[config.mk]
export PLATFORM = asap7
export DESIGN_NAME = serial_link_cfg_responder
export DESIGN_NICKNAME = d
export VERILOG_FILES = /design/src/rtl/serial_link_cfg_responder.sv
export SDC_FILE = /design/constraint.sdc
export NUM_CORES = 1
export LEC_CHECK = 0
export BUFFER_PORTS_ARGS = -buffer_cell BUFx4_ASAP7_75t_R
export CAP_MARGIN = 5
export CORE_UTILIZATION = 35
export CORNER = BC
export DETAILED_ROUTE_END_ITERATION = 8
export PLACE_DENSITY = 0.86
export SLEW_MARGIN = 10
export SYNTH_ARGS = -nofsm -noshare
export SYNTH_HDL_FRONTEND = slang
export SYNTH_SLANG_ARGS = --single-unit
[constraint.sdc]
# times in ps, capacitances in fF
create_clock -name clk_i -period 150 [get_ports clk_i]
set_input_delay 7.5 -clock clk_i [delete_from_list [all_inputs] [get_ports clk_i]]
set_output_delay 7.5 -clock clk_i [all_outputs]
set_load 1 [all_outputs]
[src/rtl/serial_link_cfg_responder.sv]
// serial_link_cfg_responder: link config register target with one-cycle registered response.
// Build with SERIAL_LINK_CFG_TIMEOUT_EN to add the isolation-handshake watchdog.
module serial_link_cfg_responder #(
  parameter int unsigned AddrWidth     = 32,
  parameter int unsigned TimeoutCycles = 1024
) (
  input  logic                 clk_i,
  input  logic                 rst_i,
  input  logic                 reg_valid_i,
  input  logic                 reg_write_i,
  input  logic [AddrWidth-1:0] reg_addr_i,
  input  logic [31:0]          reg_wdata_i,
  input  logic [3:0]           reg_wstrb_i,
  output logic                 reg_ready_o,
  output logic [31:0]          reg_rdata_o,
  output logic                 reg_error_o,
  output logic                 clk_ena_o,
  output logic                 link_rst_no,
  output logic [1:0]           isolate_req_o,
  input  logic [1:0]           isolated_i,
  output logic [1:0]           alloc_tx_cfg_o,
  output logic [1:0]           alloc_rx_cfg_o,
  output logic                 timeout_o
);
  localparam logic [0:0] IDLE = 1'b0;
  localparam logic [0:0] RESP = 1'b1;
  logic [0:0]  state_q, state_d;
  logic [1:0]  ctrl_lo_q, ctrl_lo_d, iso_q, iso_d, tx_q, tx_d, rx_q, rx_d;
  logic [1:0]  isolated_q, to_q, to_d, to_set;
  logic [31:0] rdata_q, rdata_d, rd_word;
  logic        error_q, error_d, accept, addr_ok, wr;
  logic [1:0]  a;
  logic        unused_ok;
  assign a       = reg_addr_i[3:2];
  assign accept  = state_q == IDLE && reg_valid_i;
  assign addr_ok = (reg_addr_i & ~AddrWidth'(12)) == '0;
  assign wr      = accept && addr_ok && reg_write_i;
  assign rd_word = a == 2'd0 ? {22'd0, iso_q, 6'd0, ctrl_lo_q} :
                   a == 2'd1 ? {22'd0, to_q, 6'd0, isolated_q} :
                   a == 2'd2 ? {30'd0, tx_q} : {30'd0, rx_q};
  always_comb begin
    state_d   = accept ? RESP : IDLE;
    ctrl_lo_d = (wr && a == 2'd0 && reg_wstrb_i[0]) ? reg_wdata_i[1:0] : ctrl_lo_q;
    iso_d     = (wr && a == 2'd0 && reg_wstrb_i[1]) ? reg_wdata_i[9:8] : iso_q;
    tx_d      = (wr && a == 2'd2 && reg_wstrb_i[0]) ? reg_wdata_i[1:0] : tx_q;
    rx_d      = (wr && a == 2'd3 && reg_wstrb_i[0]) ? reg_wdata_i[1:0] : rx_q;
    // set is OR-ed after the clear so a same-cycle timeout wins
    to_d      = (to_q & ~((wr && a == 2'd1 && reg_wstrb_i[1]) ? reg_wdata_i[9:8] : 2'b00)) | to_set;
    rdata_d   = (accept && addr_ok && !reg_write_i) ? rd_word : 32'd0;
    error_d   = accept && !addr_ok;
  end
  always_ff @(posedge clk_i) begin
    if (rst_i) begin
      state_q    <= IDLE;
      ctrl_lo_q  <= 2'b00;
      iso_q      <= 2'b11;
      tx_q       <= 2'b00;
      rx_q       <= 2'b00;
      to_q       <= 2'b00;
      isolated_q <= 2'b00;
      rdata_q    <= 32'd0;
      error_q    <= 1'b0;
    end else begin
      state_q    <= state_d;
      ctrl_lo_q  <= ctrl_lo_d;
      iso_q      <= iso_d;
      tx_q       <= tx_d;
      rx_q       <= rx_d;
      to_q       <= to_d;
      isolated_q <= isolated_i;
      rdata_q    <= rdata_d;
      error_q    <= error_d;
    end
  end
`ifdef SERIAL_LINK_CFG_TIMEOUT_EN
  localparam int unsigned CW = $clog2(TimeoutCycles + 1);
  for (genvar k = 0; k < 2; k++) begin : g_wd
    logic [CW-1:0] cnt_q;
    logic          busy;
    assign busy = iso_q[k] != isolated_q[k];
    // fires only on the step that reaches the limit, so W1C sticks while saturated
    assign to_set[k] = busy && cnt_q == CW'(TimeoutCycles - 1);
    always_ff @(posedge clk_i) begin
      if (rst_i || !busy) cnt_q <= '0;
      else if (cnt_q != CW'(TimeoutCycles)) cnt_q <= cnt_q + 1'b1;
    end
  end
`else
  assign to_set = 2'b00;
`endif
  assign unused_ok      = ^{reg_wdata_i[31:10], reg_wdata_i[7:2], reg_wstrb_i[3:2]};
  assign reg_ready_o    = state_q == RESP;
  assign reg_rdata_o    = rdata_q;
  assign reg_error_o    = error_q;
  assign clk_ena_o      = ctrl_lo_q[0];
  assign link_rst_no    = ctrl_lo_q[1];
  assign isolate_req_o  = iso_q;
  assign alloc_tx_cfg_o = tx_q;
  assign alloc_rx_cfg_o = rx_q;
  assign timeout_o      = |to_q;
endmodule

[asap7_excerpts/config.mk]
# Some lines of asap7/config.mk
# A value set with ?= is a default, which the design's own settings replace.
export DONT_USE_CELLS          = *x1p*_ASAP7* *xp*_ASAP7*
export DONT_USE_CELLS          += SDF* ICG*
export IO_PLACER_H             ?= M4
export IO_PLACER_V             ?= M5
export PLACE_DENSITY ?= 0.60
export MIN_ROUTING_LAYER       ?= M2
export MIN_CLK_ROUTING_LAYER   ?= M4
export MAX_ROUTING_LAYER       ?= M7
[asap7_excerpts/tech.lef]
# Some lines of asap7/lef/asap7_tech_1x_201209.lef
LAYER M1
  TYPE ROUTING ;
  DIRECTION VERTICAL ;
  PITCH 0.036 ;
  WIDTH 0.018 ;
END M1
LAYER M2
  TYPE ROUTING ;
  DIRECTION HORIZONTAL ;
  WIDTH 0.018 ;
  PITCH 0.045 0.036 ;
END M2
LAYER M3
  TYPE ROUTING ;
  DIRECTION VERTICAL ;
  PITCH 0.036 ;
  WIDTH 0.018 ;
END M3
LAYER M4
  TYPE ROUTING ;
  DIRECTION HORIZONTAL ;
  PITCH 0.048 ;
  WIDTH 0.024 ;
END M4
LAYER M5
  TYPE ROUTING ;
  DIRECTION VERTICAL ;
  PITCH 0.048 ;
  WIDTH 0.024 ;
END M5
LAYER M6
  TYPE ROUTING ;
  DIRECTION HORIZONTAL ;
  PITCH 0.064 ;
  WIDTH 0.032 ;
END M6
LAYER M7
  TYPE ROUTING ;
  DIRECTION VERTICAL ;
  PITCH 0.064 ;
  WIDTH 0.032 ;
  TYPE ROUTING ;
  DIRECTION VERTICAL ;
END M7
# Some lines of asap7/lef/asap7sc7p5t_28_R_1x_220121a.lef
SITE asap7sc7p5t
  CLASS CORE ;
  SIZE 0.054 BY 0.270 ;
END asap7sc7p5t
[asap7_excerpts/setRC.tcl]
# Some lines of asap7/setRC.tcl
# Resistance in kohm and capacitance in fF, per um of wire. Final timing uses extracted values instead.
set_layer_rc -layer M2 -resistance 4.62311E-02 -capacitance 1.84542E-01
set_layer_rc -layer M3 -resistance 3.63251E-02 -capacitance 1.53955E-01
set_layer_rc -layer M4 -resistance 2.03083E-02 -capacitance 1.89434E-01
set_layer_rc -layer M5 -resistance 1.93005E-02 -capacitance 1.71593E-01
set_layer_rc -layer M6 -resistance 1.18619E-02 -capacitance 1.76146E-01
set_layer_rc -layer M7 -resistance 1.25311E-02 -capacitance 1.47030E-01
set_wire_rc -signal -resistance 3.23151E-02 -capacitance 1.73323E-01
set_wire_rc -clock -resistance 5.13971E-02 -capacitance 1.44549E-01
[asap7_excerpts/cells.lib]
/* Excerpt of the cell library that the flow read, with its values unchanged. Cells: for some kinds
   of gate, the type with the most total area after synthesis of the first run. It also covers part
   of the worst setup path after layout of the first run. Some of that path's arcs have their delay
   table, with only the index points near the path's slews and loads. All files have the units and
   conditions of the first. Everything else is left out. */
/* asap7/lib/NLDM/asap7sc7p5t_AO_RVT_FF_nldm_211120.lib.gz */
library (asap7sc7p5t_AO_RVT_FF_nldm_211120) {
  delay_model : table_lookup;
  capacitive_load_unit (1,ff);
  leakage_power_unit : "1pW";
  time_unit : "1ps";
  voltage_unit : "1V";
  input_threshold_pct_fall : 50;
  input_threshold_pct_rise : 50;
  nom_temperature : 0;
  nom_voltage : 0.77;
  output_threshold_pct_fall : 50;
  output_threshold_pct_rise : 50;
  slew_lower_threshold_pct_fall : 10;
  slew_lower_threshold_pct_rise : 10;
  slew_upper_threshold_pct_fall : 90;
  slew_upper_threshold_pct_rise : 90;
  operating_conditions (PVT_0P77V_0C) {
    process : 1;
    temperature : 0;
    voltage : 0.77;
  }
  lu_table_template (delay_template_7x7_x1) {
    variable_1 : input_net_transition;
    variable_2 : total_output_net_capacitance;
  }
  cell (AO21x2_ASAP7_75t_R) {
    area : 0.10206;
    pin (Y) {
      direction : output;
      function : "(A1 * A2) + (B)";
      max_capacitance : 92.16;
      timing () {
        related_pin : "A2";
        timing_sense : positive_unate;
        timing_type : combinational;
        cell_rise (delay_template_7x7_x1) {
          index_1 ("5, 10, 20");
          index_2 ("1.44, 2.88, 5.76");
          values ( \
            "15.0702, 17.6039, 21.9583", \
            "16.5757, 19.0694, 23.4483", \
            "19.1779, 21.6981, 26.057" \
          );
        }
      }
    }
    pin (A1) {
      direction : input;
      capacitance : 0.619635;
      rise_capacitance : 0.619635;
      fall_capacitance : 0.612907;
    }
    pin (A2) {
      direction : input;
      capacitance : 0.635558;
      rise_capacitance : 0.635482;
      fall_capacitance : 0.635558;
    }
    pin (B) {
      direction : input;
      capacitance : 0.635811;
      rise_capacitance : 0.628616;
      fall_capacitance : 0.635811;
    }
  }
  cell (AOI211x1_ASAP7_75t_R) {
    area : 0.17496;
    leakage_power () {
      value : 49.4074;
    }
    pin (Y) {
      direction : output;
      function : "(!A1 * !B * !C) + (!A2 * !B * !C)";
      max_capacitance : 46.08;
    }
    pin (A1) {
      direction : input;
      capacitance : 0.91577;
      rise_capacitance : 0.9071;
      fall_capacitance : 0.91577;
    }
    pin (A2) {
      direction : input;
      capacitance : 0.997;
      rise_capacitance : 0.981187;
      fall_capacitance : 0.997;
    }
    pin (B) {
      direction : input;
      capacitance : 0.975073;
      rise_capacitance : 0.958762;
      fall_capacitance : 0.975073;
    }
    pin (C) {
      direction : input;
      capacitance : 1.05968;
      rise_capacitance : 1.05968;
      fall_capacitance : 1.05803;
    }
  }
}
/* asap7/lib/NLDM/asap7sc7p5t_INVBUF_RVT_FF_nldm_220122.lib.gz */
library (asap7sc7p5t_INVBUF_RVT_FF_nldm_211120) {
  cell (BUFx2_ASAP7_75t_R) {
    area : 0.0729;
    leakage_power () {
      value : 86.9786;
    }
    pin (Y) {
      direction : output;
      function : "A";
      max_capacitance : 92.16;
    }
    pin (A) {
      direction : input;
      capacitance : 0.577042;
      rise_capacitance : 0.577042;
      fall_capacitance : 0.576706;
    }
  }
  cell (INVx1_ASAP7_75t_R) {
    area : 0.04374;
    leakage_power () {
      value : 32.6162;
    }
    pin (Y) {
      direction : output;
      function : "!A";
      max_capacitance : 46.08;
    }
    pin (A) {
      direction : input;
      capacitance : 0.683716;
      rise_capacitance : 0.683678;
      fall_capacitance : 0.683716;
    }
  }
}
/* asap7/lib/NLDM/asap7sc7p5t_SIMPLE_RVT_FF_nldm_211120.lib.gz */
library (asap7sc7p5t_SIMPLE_RVT_FF_nldm_250407) {
  lu_table_template (delay_template_7x7) {
    variable_1 : input_net_transition;
    variable_2 : total_output_net_capacitance;
  }
  cell (AND2x2_ASAP7_75t_R) {
    area : 0.08748;
    pin (Y) {
      direction : output;
      function : "(A * B)";
      max_capacitance : 92.16;
      timing () {
        related_pin : "A";
        timing_sense : positive_unate;
        timing_type : combinational;
        cell_rise (delay_template_7x7) {
          index_1 ("10, 20");
          index_2 ("2.88, 5.76");
          values ( \
            "18.1461, 22.4705", \
            "19.9057, 24.2429" \
          );
        }
      }
    }
    pin (A) {
      direction : input;
      capacitance : 0.565527;
      rise_capacitance : 0.565527;
      fall_capacitance : 0.554236;
    }
    pin (B) {
      direction : input;
      capacitance : 0.577011;
      rise_capacitance : 0.576139;
      fall_capacitance : 0.577011;
    }
  }
  cell (AND5x1_ASAP7_75t_R) {
    area : 0.11664;
    pin (Y) {
      direction : output;
      function : "(A * B * C * D * E)";
      max_capacitance : 368.64;
      timing () {
        related_pin : "E";
        timing_sense : positive_unate;
        timing_type : combinational;
        cell_rise (delay_template_7x7) {
          index_1 ("10, 20");
          index_2 ("5.76, 11.52");
          values ( \
            "43.8972, 59.8088", \
            "44.9093, 60.8201" \
          );
        }
      }
    }
    pin (A) {
      direction : input;
      capacitance : 0.565781;
      rise_capacitance : 0.563914;
      fall_capacitance : 0.565781;
    }
    pin (B) {
      direction : input;
      capacitance : 0.521039;
      rise_capacitance : 0.521039;
      fall_capacitance : 0.510908;
    }
    pin (C) {
      direction : input;
      capacitance : 0.519626;
      rise_capacitance : 0.519626;
      fall_capacitance : 0.508592;
    }
    pin (D) {
      direction : input;
      capacitance : 0.519304;
      rise_capacitance : 0.519304;
      fall_capacitance : 0.507665;
    }
    pin (E) {
      direction : input;
      capacitance : 0.560405;
      rise_capacitance : 0.560405;
      fall_capacitance : 0.547897;
    }
  }
  cell (NAND2x1_ASAP7_75t_R) {
    area : 0.08748;
    cell_leakage_power : 73.0228;
    leakage_power () {
      value : 73.0228;
    }
    pin (Y) {
      direction : output;
      function : "(!A) + (!B)";
      max_capacitance : 46.08;
    }
    pin (A) {
      direction : input;
      capacitance : 1.07898;
      rise_capacitance : 1.07898;
      fall_capacitance : 1.04531;
    }
    pin (B) {
      direction : input;
      capacitance : 1.08055;
      rise_capacitance : 1.07894;
      fall_capacitance : 1.08055;
    }
  }
}
/* asap7/lib/NLDM/asap7sc7p5t_SEQ_RVT_FF_nldm_220123.lib */
library (asap7sc7p5t_SEQ_RVT_FF_nldm_220123) {
  lu_table_template (delay_template_7x7) {
    variable_1 : input_net_transition;
    variable_2 : total_output_net_capacitance;
  }
  cell (DFFHQNx1_ASAP7_75t_R) {
    area : 0.2916;
    leakage_power () {
      value : 150.698;
    }
    pin (QN) {
      direction : output;
      function : "IQN";
      max_capacitance : 46.08;
      timing () {
        related_pin : "CLK";
        timing_sense : non_unate;
        timing_type : rising_edge;
        cell_rise (delay_template_7x7) {
          index_1 ("10, 20, 40, 80");
          index_2 ("0.72, 1.44, 2.88");
          values ( \
            "35.3278, 38.6193, 44.0722", \
            "37.8917, 41.225, 46.6707", \
            "41.5975, 44.9369, 50.3807", \
            "46.4214, 49.7606, 55.2055" \
          );
        }
      }
    }
    pin (CLK) {
      direction : input;
      capacitance : 0.52201;
      rise_capacitance : 0.517449;
      fall_capacitance : 0.52201;
    }
    pin (D) {
      direction : input;
      capacitance : 0.62135;
      rise_capacitance : 0.62135;
      fall_capacitance : 0.619256;
    }
    ff (IQN,IQNN) {
      clocked_on : "CLK";
      next_state : "!D";
    }
  }
}
-- After elaboration in Yosys (flattened, before gate mapping)
Cells that the tools add are included.
- register bits after elaboration: 46
- input bits: 74
- output and inout bits: 43
- word-level logic and storage cells: 43
- eq/ne operators: 3
- mux-type cells: 5
- bitwise operators: 4
- reduce and logical (&&, ||, !) cells: 21
- operators by type and width (kind ; number):
    zero test 32 bit ; 1
    two-way mux 10 bit ; 2
    logical AND 1 bit ; 14
    == test 2 bit, second input constant ; 2
    two-way mux 2 bit ; 2
    OR reduction 2 bit ; 2
    OR reduction 4 bit ; 1
    AND 2 bit ; 1
    == test 2 x 1 -> 1 bit, second input constant ; 1
    zero test 1 bit ; 2
    zero test 2 bit ; 1
    NOT 1 bit ; 2
    NOT 2 bit ; 1
    two-way mux 1 bit ; 1

-- Longest topological paths before layout
Gate-level depths: netlist of the first run.
- depth after elaboration: 9
- mapped depth: 6
- depth with buffers taken out: 5

-- Least setup slack after synthesis of the first run
OpenSTA, ideal clock, no wires.
- path kind: input port to flip-flop
- start point: input reg_addr_i[27]
- end point: register rdata_q[8] (netlist: reg_rdata_o[8])
- setup time: 15.4 ps
- arrival time: 141.1 ps
- data required time: 134.6 ps
- setup slack: -6.4 ps
- stages on the path: 5
- path buffers: 0
- cell sequence: OR4x1 OR5x1 NOR3x2 AND3x2 AND4x2
- word-level cells in the longest chain between the ends: 5
- ends and longest elaborated chain (item ; RTL line ; text):
    start, declared ; 11 ; input logic [AddrWidth-1:0] reg_addr_i,
    zero test 32 bit ; 36 ; assign addr_ok = (reg_addr_i & ~AddrWidth'(12)) == '0;
    logical AND 1 bit (2 in a row) ; 49 ; rdata_d = (accept && addr_ok && !reg_write_i) ? rd_word : 32'd0;
    NOT 1 bit (no line) ; -- ;
    OR reduction 2 bit (no line) ; -- ;
    end signal, assigned ; 71 ; rdata_q <= rdata_d;
    end, declared ; 30 ; logic [31:0] rdata_q, rdata_d, rd_word;
Every way passes these cells.
A chain may end at the register's enable or synchronous reset.

-- Worst setup path after layout of the first run
- start point: register state_q (netlist: reg_ready_o)
- end point: register tx_q[0] (netlist: alloc_tx_cfg_o[0])
- word-level cells in the longest chain between the ends: 6
- ends and longest elaborated chain (item ; RTL line ; text):
    start, declared ; 27 ; logic [0:0] state_q, state_d;
    start signal, assigned ; 64 ; state_q <= state_d;
    NOT 1 bit ; 35 ; assign accept = state_q == IDLE && reg_valid_i;
    logical AND 1 bit ; 35 ;
    logical AND 1 bit (2 in a row) ; 37 ; assign wr = accept && addr_ok && reg_write_i;
    logical AND 1 bit (2 in a row) ; 45 ; tx_d = (wr && a == 2'd2 && reg_wstrb_i[0]) ? reg_wdata_i[1:0] : tx_q;
    end signal, assigned ; 67 ; tx_q <= tx_d;
    end, declared ; 28 ; logic [1:0] ctrl_lo_q, ctrl_lo_d, iso_q, iso_d, tx_q, tx_d, rx_q, rx_d;
Every way passes these cells.

-- Cells and area after synthesis of the first run, for the excerpt's cell types
- instances and area (cell type ; number ; total area (um2)):
    DFFHQNx1 ; 18 ; 5.249
    BUFx2 ; 30 ; 2.187
    AOI211x1 ; 6 ; 1.050
    INVx1 ; 22 ; 0.962
    NAND2x1 ; 10 ; 0.875
    AND2x2 ; 9 ; 0.787
    AO21x2 ; 3 ; 0.306
    AND5x1 ; 1 ; 0.117
    other types (18) ; 40 ; 4.476
    all cells ; 139 ; 16.009

-- Worst setup path after layout of the first run, arc by arc
With extracted wires. A load is pins plus wire; the timer also models wire resistance, so a delay can differ from the table's value at that load.
- path kind: flip-flop to flip-flop
- clock arrival at the launching flip-flop: 33.5 ps
- arc by arc (cell type ; arc ; edges ; input wire delay (ps) ; input slew (ps) ; fanout ; output load (fF) ; arc delay (ps)):
    DFFHQNx1 ; CLK->QN ; rise->rise ; 0.0 ; 24.0 ; 2 ; 1.35 ; 41.5
    AND2x2 ; A->Y ; rise->rise ; 0.1 ; 16.6 ; 6 ; 4.57 ; 21.6
    AND5x1 ; E->Y ; rise->rise ; 0.5 ; 18.4 ; 3 ; 2.86 ; 36.6
    AND2x2 ; B->Y ; rise->rise ; 0.2 ; 24.4 ; 2 ; 1.40 ; 19.4
    AO21x2 ; A2->Y ; rise->rise ; 0.1 ; 8.6 ; 1 ; 0.69 ; 14.8
- arrival time: 168.4 ps
- data required time: 176.7 ps
- setup slack: 8.3 ps

==> out/summary.txt, run 1 <==
status: complete, no violations
GRT Total Usage: 6.099%
diode count: 0
Final HPWL DP: 326.6 um
Initial Util: 36.90%
placer congestion estimate: 0.5117
WS Path Type: flop to flop
Net Sw Frac: 25.03%
post-layout util: 54.67%
post-route ant nets: 0
worst-path fanout max: 6
die area: 76.79 sq um
WL final: 365 um
CP max stage delay: 42 ps
crit-path cells: AND2x2 -> AND5x1 -> AND2x2 -> AO21x2
crit start category: flop
placed cells: 245
Comb power frac: 22.4%
post-synthesis cell type count: 26
clock buffer count from CTS: 3
I/O pins: 117
max_cap viols: 0
Crit. End Element: flop
PwrDens: 15460 nW/um^2
first-pass GRT wire length: 604 um
Post-route DRC: 0
DR iter-0 viols: 29
fillers: 250
multi-input logic area: 7.421 sq um
RSZ-0062 raised after global routing: false
Synth warnings: 1
fin cells: 260
clk_skew: 2.348 ps
Vias: 1357
clk slew on worst S/H paths: 24 ps
H-Tree Depth: 1
min Tclk post-route: 141.7 ps
max-slew headroom at the worst pin: 90.46%
Max stage delay cell, worst path: DFFHQNx1
Area growth syn-to-layout: 48.18%
area of the core: 43.39 sq um
CTS max path bufs: 2
vias in the first global route: 1454
Highest Clock Rate: 7.058 GHz
worst hold-check path type: primary input to flop
Max Slew Vio Count: 0
Clk Latency, worst-skew pair: 34 ps
CP dominant cell by count: AND2x2
root buffer cell: BUFx2
First-pass DRT Iterations: 3
cts repair resizes: 0
CTS tree: built
final hold violations: 0
share of cells above drive strength 1: 48.11%
post-synth top area share: 32.79%
internal power: 275.0 uW
largest net degree at the start of global routing: 13
leak pwr: 14.40 nW
Wirelength per Cell: 1.404 um
buffers added on ports: 58
grt ovf: 0
main area contributors after synthesis: DFFHQNx1 33%, BUFx2 14%, AOI211x1 6.6%
commonest non-fill, non-tap cell in the layout: BUFx4
Yosys top cell by area: DFFHQNx1
DP Worst Slack: -17.90 ps
Core Rows: 24
most frequent cells in the layout: 58 x BUFx4, 28 x TIELOx1, 22 x INVx1, 18 x DFFHQNx1, 14 x BUFx2
Peak VDD IR: 4122 uV
flop2flop setup slack: 8 ps
WP data required: 177 ps
via/cell ratio: 5.219
clock power share: 28.0%
final setup fails: 0
worst setup margin: 8.322 ps
post-layout net count: 287
fin crit share: 94.45%
Die Ht: 8.763 um
Syn Inst Count: 139
cell area after synthesis: 16.01 sq um
DIE WIDTH: 8.763 um
Slew @ Worst Pin: 30.53 ps
Seq. cell area: 5.249 sq um
switching power: 91.81 uW
sequential share of power: 49.6%
CTS Sinks: 18
Pwr Total: 366.8 uW
FF+latch count, synth: 18
Worst EP arrival: 168 ps
Mean Syn Cell Area: 0.1152 sq um
post-synthesis sequential area ratio: 32.79%
per-layer routing:
metal | up-vias | wire (um) | global-route usage [%]
M6 | 0 | 0 | 0
M3 | 114 | 155 | 11.82
M2 | 643 | 113 | 10.43
M1 | 553 | - | -
M7 | - | 0 | 0
M5 | 0 | 35 | 2.806
M4 | 47 | 60 | 5.040
power groups by stage:
stage               Sequential (mW)  Clock, mW  Combinational (mW)
floorplan                     0.189          0              0.0443
global placement              0.189          0              0.0758
detailed placement            0.189          0              0.0764
CTS                           0.182      0.103              0.0812
global route                  0.182      0.107              0.0861
finish                        0.182      0.103              0.0822
cell families (layout without fill, tap and decap cells):
kind of cell | after synthesis | after routing | share of synthesized area [%]
flops | 18 | 18 | 32.79
other cells | 1 | 28 | 0.2732
simple gates | 45 | 45 | 29.14
buf+inv | 53 | 99 | 20.58
compound gates | 22 | 22 | 17.21
area by class of cell:
cell class	count	share of cell area, %
clock buffer	4	1.414
tap	48	5.900
sequential	18	22.13
tie	28	5.163
multi-input combinational	67	31.28
timing repair buffer	73	30.06
inverter	22	4.057
final timing paths:
kind,depth (start not counted),endpoint,start
min reg2reg,2,reg_rdata_o[9]$_SDFF_PP0_,isolate_req_o[1]$_SDFFE_PP1P_
min,3,isolated_q[1]$_SDFF_PP0_,isolated_i[1]
max,4,alloc_tx_cfg_o[0]$_SDFFE_PP0P_,reg_ready_o$_SDFF_PP0_
max reg2reg,4,alloc_tx_cfg_o[0]$_SDFFE_PP0P_,reg_ready_o$_SDFF_PP0_
state kept, by name, summed over array words and instances, names as in the netlist:
register        cells
alloc_rx_cfg_o      2
alloc_tx_cfg_o      2
ctrl_lo_q           2
isolate_req_o       2
isolated_q          2
reg_error_o         1
reg_rdata_o         4
reg_ready_o         1
to_q                2
metrics by stage:
stage	area (sq um)	hold WS (ps)	setup TNS, ps
after floorplan	17.19	8.675	0
final	23.72	1.026	0
after global routing	23.72	0.04486	0
after detailed placement	22.58	25.81	-173.6
after CTS	23.65	0.8966	0
after global placement	22.58	25.50	-159.4
cell usage after synthesis, drive strengths merged:
master  instances
OR2             1
OR5             2
DFFHQN         18
NOR2            3
NOR3            1
AND4            5
BUF            31
OR4             7
AOI211          6
AOI21           2
OA211           4
AND3            5
OAI21           2
AND5            2
OA21            2
AND2            9
AO21            6
NAND2          10
INV            22
TIELO           1
worst max-delay path: cells and delay by family, from the launching register on:
kind            cells  cell delay, ps
simple gates        3              78
compound gates      1              15
flops               1              42
repair_timing:
item,CTS,global route
endpoints found under the hold margin,5,1
setup endpoints to repair,0,0
hold buffers,10,1
setup buffers,0,0
Power figures use the tool's default switching activity.
==> run 2, diff against run 1 <==
SETUP_SLACK_MARGIN = 10.0   (was unset)
==> run 2 against run 1 <==
Net effect:
- cell area increased by 1.0%
- final cell count decreased by 0.38%
- combinational power increased by 2%
- wire length increased by 0.55%
- power about the same
- die area unchanged
- utilization increased by 0.57 points
- fmax increased by 5.2%
- register-to-register slack improved by 7 ps
- critical endpoint unchanged
==> out/summary.txt, run 2 (synthesized netlist as in run 1, its figures left out) <==
First-pass DRT Iterations: 2 (-1)
CTS Sinks: 18 (unchanged)
Initial Util: 36.90% (unchanged)
diode count: 0 (unchanged)
final setup fails: 0 (unchanged)
Max stage delay cell, worst path: DFFHQNx1
Highest Clock Rate: 7.425 GHz (+5.2%)
critical path buffer and inverter count: 0 (unchanged)
CP max stage delay: 43 ps (+2 ps)
DIE WIDTH: 8.763 um (unchanged)
clock power share: 27.6% (-0.4 points)
WP data required: 177 ps (about the same)
H-Tree Depth: 1 (unchanged)
Die Ht: 8.763 um (unchanged)
Top delay family on crit path: simple AND/OR/NAND/NOR gates
worst setup margin: 15.31 ps (+6.991 ps)
max reg flops: 4 (unchanged)
commonest non-fill, non-tap cell in the layout: BUFx4
largest net degree at the start of global routing: 14 (+1)
Clk Latency, worst-skew pair: 33 ps (about the same)
Post-route DRC: 0 (unchanged)
post-layout util: 55.24% (+0.57 points)
worst-path fanout max: 6 (unchanged)
worst hold-check path type: primary input to flop
Post-CTS Setup Bufs: 0 (unchanged)
grt ovf: 0 (unchanged)
final hold violations: 0 (unchanged)
worst hold path cell count: 3 (unchanged)
Wirelength per Cell: 1.417 um (+0.94%)
share of cells above drive strength 1: 48.34% (+0.23 points)
area of the core: 43.39 sq um (unchanged)
CTS tree: built
placer congestion estimate: 0.4901 (-4.2%)
WL final: 367 um (+0.55%)
cells on worst reg2reg path: 4 (unchanged)
min Tclk post-route: 134.7 ps (-6.991 ps)
clock buffer count from CTS: 3 (unchanged)
Comb power frac: 22.8% (+0.4 points)
Area growth syn-to-layout: 49.73%
post-route ant nets: 0 (unchanged)
Slew @ Worst Pin: 32.14 ps (+1.616 ps)
RSZ-0062 raised after global routing: false
CTS max path bufs: 2 (unchanged)
Pwr Total: 367.1 uW (about the same)
crit-path cells: AND2x4 -> AND5x2 -> AND2x2 -> AO21x2
fin crit share: 89.79% (-4.7 points)
vias in the first global route: 1369 (-5.8%)
internal power: 275.6 uW (+0.21%)
Net Sw Frac: 24.93% (-0.097 points)
WS Path Type: flop to flop
switching power: 91.53 uW (-0.31%)
Peak VDD IR: 3155 uV (-23%)
Final HPWL DP: 317.3 um (-2.8%)
buffers added on ports: 58 (unchanged)
GRT Total Usage: 5.993% (-0.11 points)
placed cells: 244 (-0.41%)
fillers: 230 (-8.0%)
leak pwr: 14.50 nW (+0.68%)
status: complete, no violations
DP Worst Slack: -19.08 ps (-1.180 ps)
final non-filler cell area: 23.97 sq um (+1.0%)
via/cell ratio: 5.305 (+1.6%)
PwrDens: 15320 nW/um^2 (-0.95%)
first-pass GRT wire length: 581 um (-3.8%)
die area: 76.79 sq um (unchanged)
clk_skew: 1.768 ps (-0.5800 ps)
DR iter-0 viols: 20 (-31%)
Worst path depth: 4 (unchanged)
Core Rows: 24 (unchanged)
I/O pins: 117 (unchanged)
post-layout net count: 286 (-0.35%)
max-slew headroom at the worst pin: 89.95% (-0.51 points)
root buffer cell: BUFx2
most frequent cells in the layout: 58 x BUFx4, 28 x TIELOx1, 22 x INVx1, 18 x DFFHQNx1, 14 x BUFx2
Max Slew Vio Count: 0 (unchanged)
crit start category: flop
Area after DPL: 22.60 sq um (about the same)
Crit. End Element: flop
clk slew on worst S/H paths: 23 ps (about the same)
Vias: 1374 (+1.3%)
fin cells: 259 (-0.38%)
sequential share of power: 49.6% (about the same)
Worst EP arrival: 162 ps (-7 ps)
max_cap viols: 0 (unchanged)
## run 2: cell count changes in the layout (fill, tap and decap cells not counted)
cell    before  now
AND2x2       9    8
AND5x2       1    2
AND3x4       0    1
BUFx3        3    2
AND3x2       1    0
AND5x1       1    0
AND2x4       0    1
## run 2: repair_timing
action | CTS | global route
endpoints found under the hold margin | 5 | 1
pin swaps | 0 | 0
endpoints found under the setup margin | 1 | 2
resized for setup | 1 | 1
hold buffers | 10 | 1
## run 2: through the flow
stage / hold slack [ps] / TNS, ps
2_1_floorplan: 8.681 / 0
3_3_place_gp: 26.12 / -175.6
3_5_place_dp: 26.40 / -192.4
4_1_cts: 0.2710 / 0
5_1_grt: -0.08757 / 0
6_report: 0.6115 / 0
## run 2: layer usage
layer  vias to the layer above  global-route usage [%]  routed length, um
M2                         651                   10.51                112
M1                         551                       -                  -
M7                           -                       0                  0
M3                         117                   11.11                159
M4                          55                   3.700                 48
M5                           0                   4.433                 47
M6                           0                       0                  0
## run 2: cell type report
cell class	count	area (sq um)	share of cell area, %
clock buffer	4	0.3353	1.399
timing repair buffer	72	7.042	29.38
sequential	18	5.249	21.90
tie	28	1.225	5.109
tap	48	1.400	5.839
multi-input combinational	67	7.757	32.36
inverter	22	0.9623	4.015
## run 2: worst reg2reg max path, stage by stage, from the launching register on
cell and delay, ps:
DFFHQNx1 43, AND2x4 19, AND5x2 33, AND2x2 18
AO21x2 15
## run 2: path summary, 6_finish.rpt
path              slack, ps                              to                          start
setup / recovery         15  alloc_tx_cfg_o[0]$_SDFFE_PP0P_         reg_ready_o$_SDFF_PP0_
hold / removal          0.6          reg_error_o$_SDFF_PP0_                          rst_i
setup reg to reg         15  alloc_tx_cfg_o[0]$_SDFFE_PP0P_         reg_ready_o$_SDFF_PP0_
hold reg to reg          48       reg_rdata_o[9]$_SDFF_PP0_  isolate_req_o[1]$_SDFFE_PP1P_
## run 2: power by group through the flow
stage | logic (mW) | registers, mW | clock network [mW]
after detailed placement | 0.0765 | 0.189 | 0
after global routing | 0.0874 | 0.182 | 0.108
after CTS | 0.0817 | 0.182 | 0.103
final | 0.0836 | 0.182 | 0.101
after floorplan | 0.0445 | 0.189 | 0
after global placement | 0.0760 | 0.189 | 0
==> run 3, diff against run 2 <==
PLACE_DENSITY = unset   (was 0.86)
PLACE_DENSITY_LB_ADDON = 0.15   (was unset)
==> run 3 against run 2 <==
Net effect:
- wire length grew 5.7%
- clock-buffer cell count is the same
- combinational power grew 1%
- clock power is essentially flat
- utilization grew 0.37 points
- via count shrank 0.95%
- global-route usage grew 0.38 points
- register-to-register slack is essentially flat
- fmax shrank 0.60%
- critical endpoint is now reg_rdata_o[9]$_SDFF_PP0_
- sequential share of layout area shrank 0.15 points
==> out/summary.txt, run 3 (synthesized netlist as in run 1, its figures left out) <==
PwrDens: 15310 nW/um^2 (about the same)
WL final: 388 um (+5.7%)
r2r endpoint: reg_rdata_o[9]$_SDFF_PP0_
crit start category: flop
Worst EP arrival: 162 ps (about the same)
largest net degree at the start of global routing: 11 (-3)
clock power share: 27.8% (+0.2 points)
placer congestion estimate: 0.5153 (+5.1%)
worst-path fanout max: 6 (unchanged)
R2R Path Start: reg_ready_o$_SDFF_PP0_
clk_skew: 2.934 ps (+1.166 ps)
Peak VDD IR: 4538 uV (+44%)
CTS tree: built
clk slew on worst S/H paths: 25 ps (+2 ps)
grt ovf: 0 (unchanged)
Comb power frac: 22.9% (about the same)
flop2flop setup slack: 15 ps (about the same)
final hold violations: 0 (unchanged)
Worst Hold End: reg_rdata_o[8]$_SDFF_PP0_
I/O pins: 117 (unchanged)
max reg flops: 4 (unchanged)
max_cap viols: 0 (unchanged)
CTS Sinks: 18 (unchanged)
Highest Clock Rate: 7.380 GHz (-0.60%)
Slew @ Worst Pin: 31.30 ps (-0.8400 ps)
crit-path cells: AND2x4 -> AND2x2 -> AND3x4 -> AND4x2
root buffer cell: BUFx2
Initial Util: 36.90% (unchanged)
status: complete, no violations
post-layout util: 55.61% (+0.37 points)
Setup TNS Final: 0 ps (unchanged)
worst setup margin: 14.50 ps (-0.8098 ps)
share of cells above drive strength 1: 48.83% (+0.49 points)
Clk Latency, worst-skew pair: 34 ps (about the same)
buffers added on ports: 58 (unchanged)
post-route ant nets: 0 (unchanged)
Max stage delay cell, worst path: DFFHQNx1
CP max stage delay: 44 ps (about the same)
DR iter-0 viols: 9 (-55%)
internal power: 276.1 uW (+0.19%)
Crit. End Element: flop
Die Ht: 8.763 um (unchanged)
fillers: 247 (+7.4%)
DP Worst Slack: -15.56 ps (+3.514 ps)
Max Slew Vio Count: 0 (unchanged)
min Tclk post-route: 135.5 ps (+0.8098 ps)
RSZ-0062 raised after global routing: false
critical path buffer and inverter count: 0 (unchanged)
area of the core: 43.39 sq um (unchanged)
leak pwr: 14.67 nW (+1.2%)
commonest non-fill, non-tap cell in the layout: BUFx4
max-slew headroom at the worst pin: 90.22% (+0.26 points)
CTS max path bufs: 2 (unchanged)
switching power: 93.27 uW (+1.9%)
Area growth syn-to-layout: 50.73%
Area after DPL: 22.69 sq um (+0.39%)
H-Tree Depth: 1 (unchanged)
Wirelength per Cell: 1.487 um (+4.9%)
Vias: 1361 (-0.95%)
Top delay family on crit path: simple AND/OR/NAND/NOR gates
sequential share of power: 49.3% (-0.3 points)
DIE WIDTH: 8.763 um (unchanged)
clock buffer count from CTS: 3 (unchanged)
Post-route DRC: 0 (unchanged)
final hold slack: 2.943 ps (+2.331 ps)
WS Path Type: flop to flop
GRT Total Usage: 6.377% (+0.38 points)
first-pass GRT wire length: 630 um (+8.4%)
worst hold path cell count: 3 (unchanged)
cells on worst reg2reg path: 4 (unchanged)
via/cell ratio: 5.215 (-1.7%)
First-pass DRT Iterations: 3 (+1)
final non-filler cell area: 24.13 sq um (+0.67%)
Net Sw Frac: 25.25% (+0.32 points)
Post-CTS Setup Bufs: 0 (unchanged)
worst hold-check path type: primary input to flop
Core Rows: 24 (unchanged)
vias in the first global route: 1485 (+8.5%)
final setup fails: 0 (unchanged)
die area: 76.79 sq um (unchanged)
fin crit share: 90.33% (+0.54 points)
hold path start: reg_addr_i[3]
post-layout net count: 288 (+0.70%)
Final HPWL DP: 344.1 um (+8.4%)
most frequent cells in the layout: 58 x BUFx4, 28 x TIELOx1, 22 x INVx1, 18 x DFFHQNx1, 15 x BUFx2
diode count: 0 (unchanged)
WP data required: 176 ps (about the same)
run 3: cell count changes in the layout (fill, tap and decap cells not counted):
cell   change
BUFx2      +1
BUFx3      +1
run 3: worst register-to-register path, stage by stage (launching register included):
cell      delay [ps]
DFFHQNx1          44
AND2x4            19
AND2x2            17
AND3x4            22
AND4x2            25
run 3: final cells by class:
class                           instances  area [sq um]  area share (%)
Multi-Input combinational cell         67         7.757           32.15
Tap cell                               48         1.400           5.801
Inverter                               22        0.9623           3.988
Tie cell                               28         1.225           5.076
Clock buffer                            4        0.3353           1.390
Timing Repair Buffer                   74         7.203           29.85
Sequential cell                        18         5.249           21.75
run 3: stage by stage:
step | std cells | total power [mW]
3_5_place_dp | 245 | 0.2660
6_report | 261 | 0.3694
4_1_cts | 259 | 0.3675
2_1_floorplan | 166 | 0.2337
5_1_grt | 261 | 0.3810
3_3_place_gp | 245 | 0.2656
run 3: worst max-delay path by stage:
| stage | slack, ps | startpoint | cells past startpoint | to |
|---|---|---|---|---|
| 5_1_grt | 12 | reg_ready_o$_SDFF_PP0_ | 4 | alloc_rx_cfg_o[0]$_SDFFE_PP0P_ |
| 3_5_place_dp | -16 | reg_addr_i[23] | 6 | reg_rdata_o[9]$_SDFF_PP0_ |
| 3_3_place_gp | -14 | reg_addr_i[23] | 6 | reg_rdata_o[8]$_SDFF_PP0_ |
| 2_1_floorplan | 2 | reg_addr_i[23] | 6 | ctrl_lo_q[0]$_SDFFE_PP0P_ |
| 6_report | 15 | reg_ready_o$_SDFF_PP0_ | 4 | reg_rdata_o[9]$_SDFF_PP0_ |
| 4_1_cts | 12 | reg_ready_o$_SDFF_PP0_ | 4 | alloc_tx_cfg_o[0]$_SDFFE_PP0P_ |
run 3: layer usage:
| layer | wire length, um | GRT usage (%) | vias to the layer above | part of all wire (%) |
|---|---|---|---|---|
| M2 | 128 | 11.30 | 655 | 33 |
| M5 | 42 | 4.433 | 0 | 11 |
| M4 | 50 | 3.807 | 44 | 13 |
| M7 | 0 | 0 | - | 0 |
| M1 | - | - | 555 | - |
| M6 | 0 | 0 | 0 | 0 |
| M3 | 168 | 12.02 | 107 | 43 |
run 3: power by group through the flow:
| stage | clock network (mW) | logic (mW) | registers, mW |
|---|---|---|---|
| floorplan | 0 | 0.0445 | 0.189 |
| global placement | 0 | 0.0763 | 0.189 |
| detailed placement | 0 | 0.0767 | 0.189 |
| CTS | 0.103 | 0.0820 | 0.182 |
| global route | 0.110 | 0.0883 | 0.182 |
| finish | 0.103 | 0.0846 | 0.182 |
run 3: what timing repair did:
action	CTS	global route
hold buffers	10	2
endpoints found under the hold margin	5	2
pin swaps	0	0
gates resized for setup	1	1
endpoints found under the setup margin	2	2
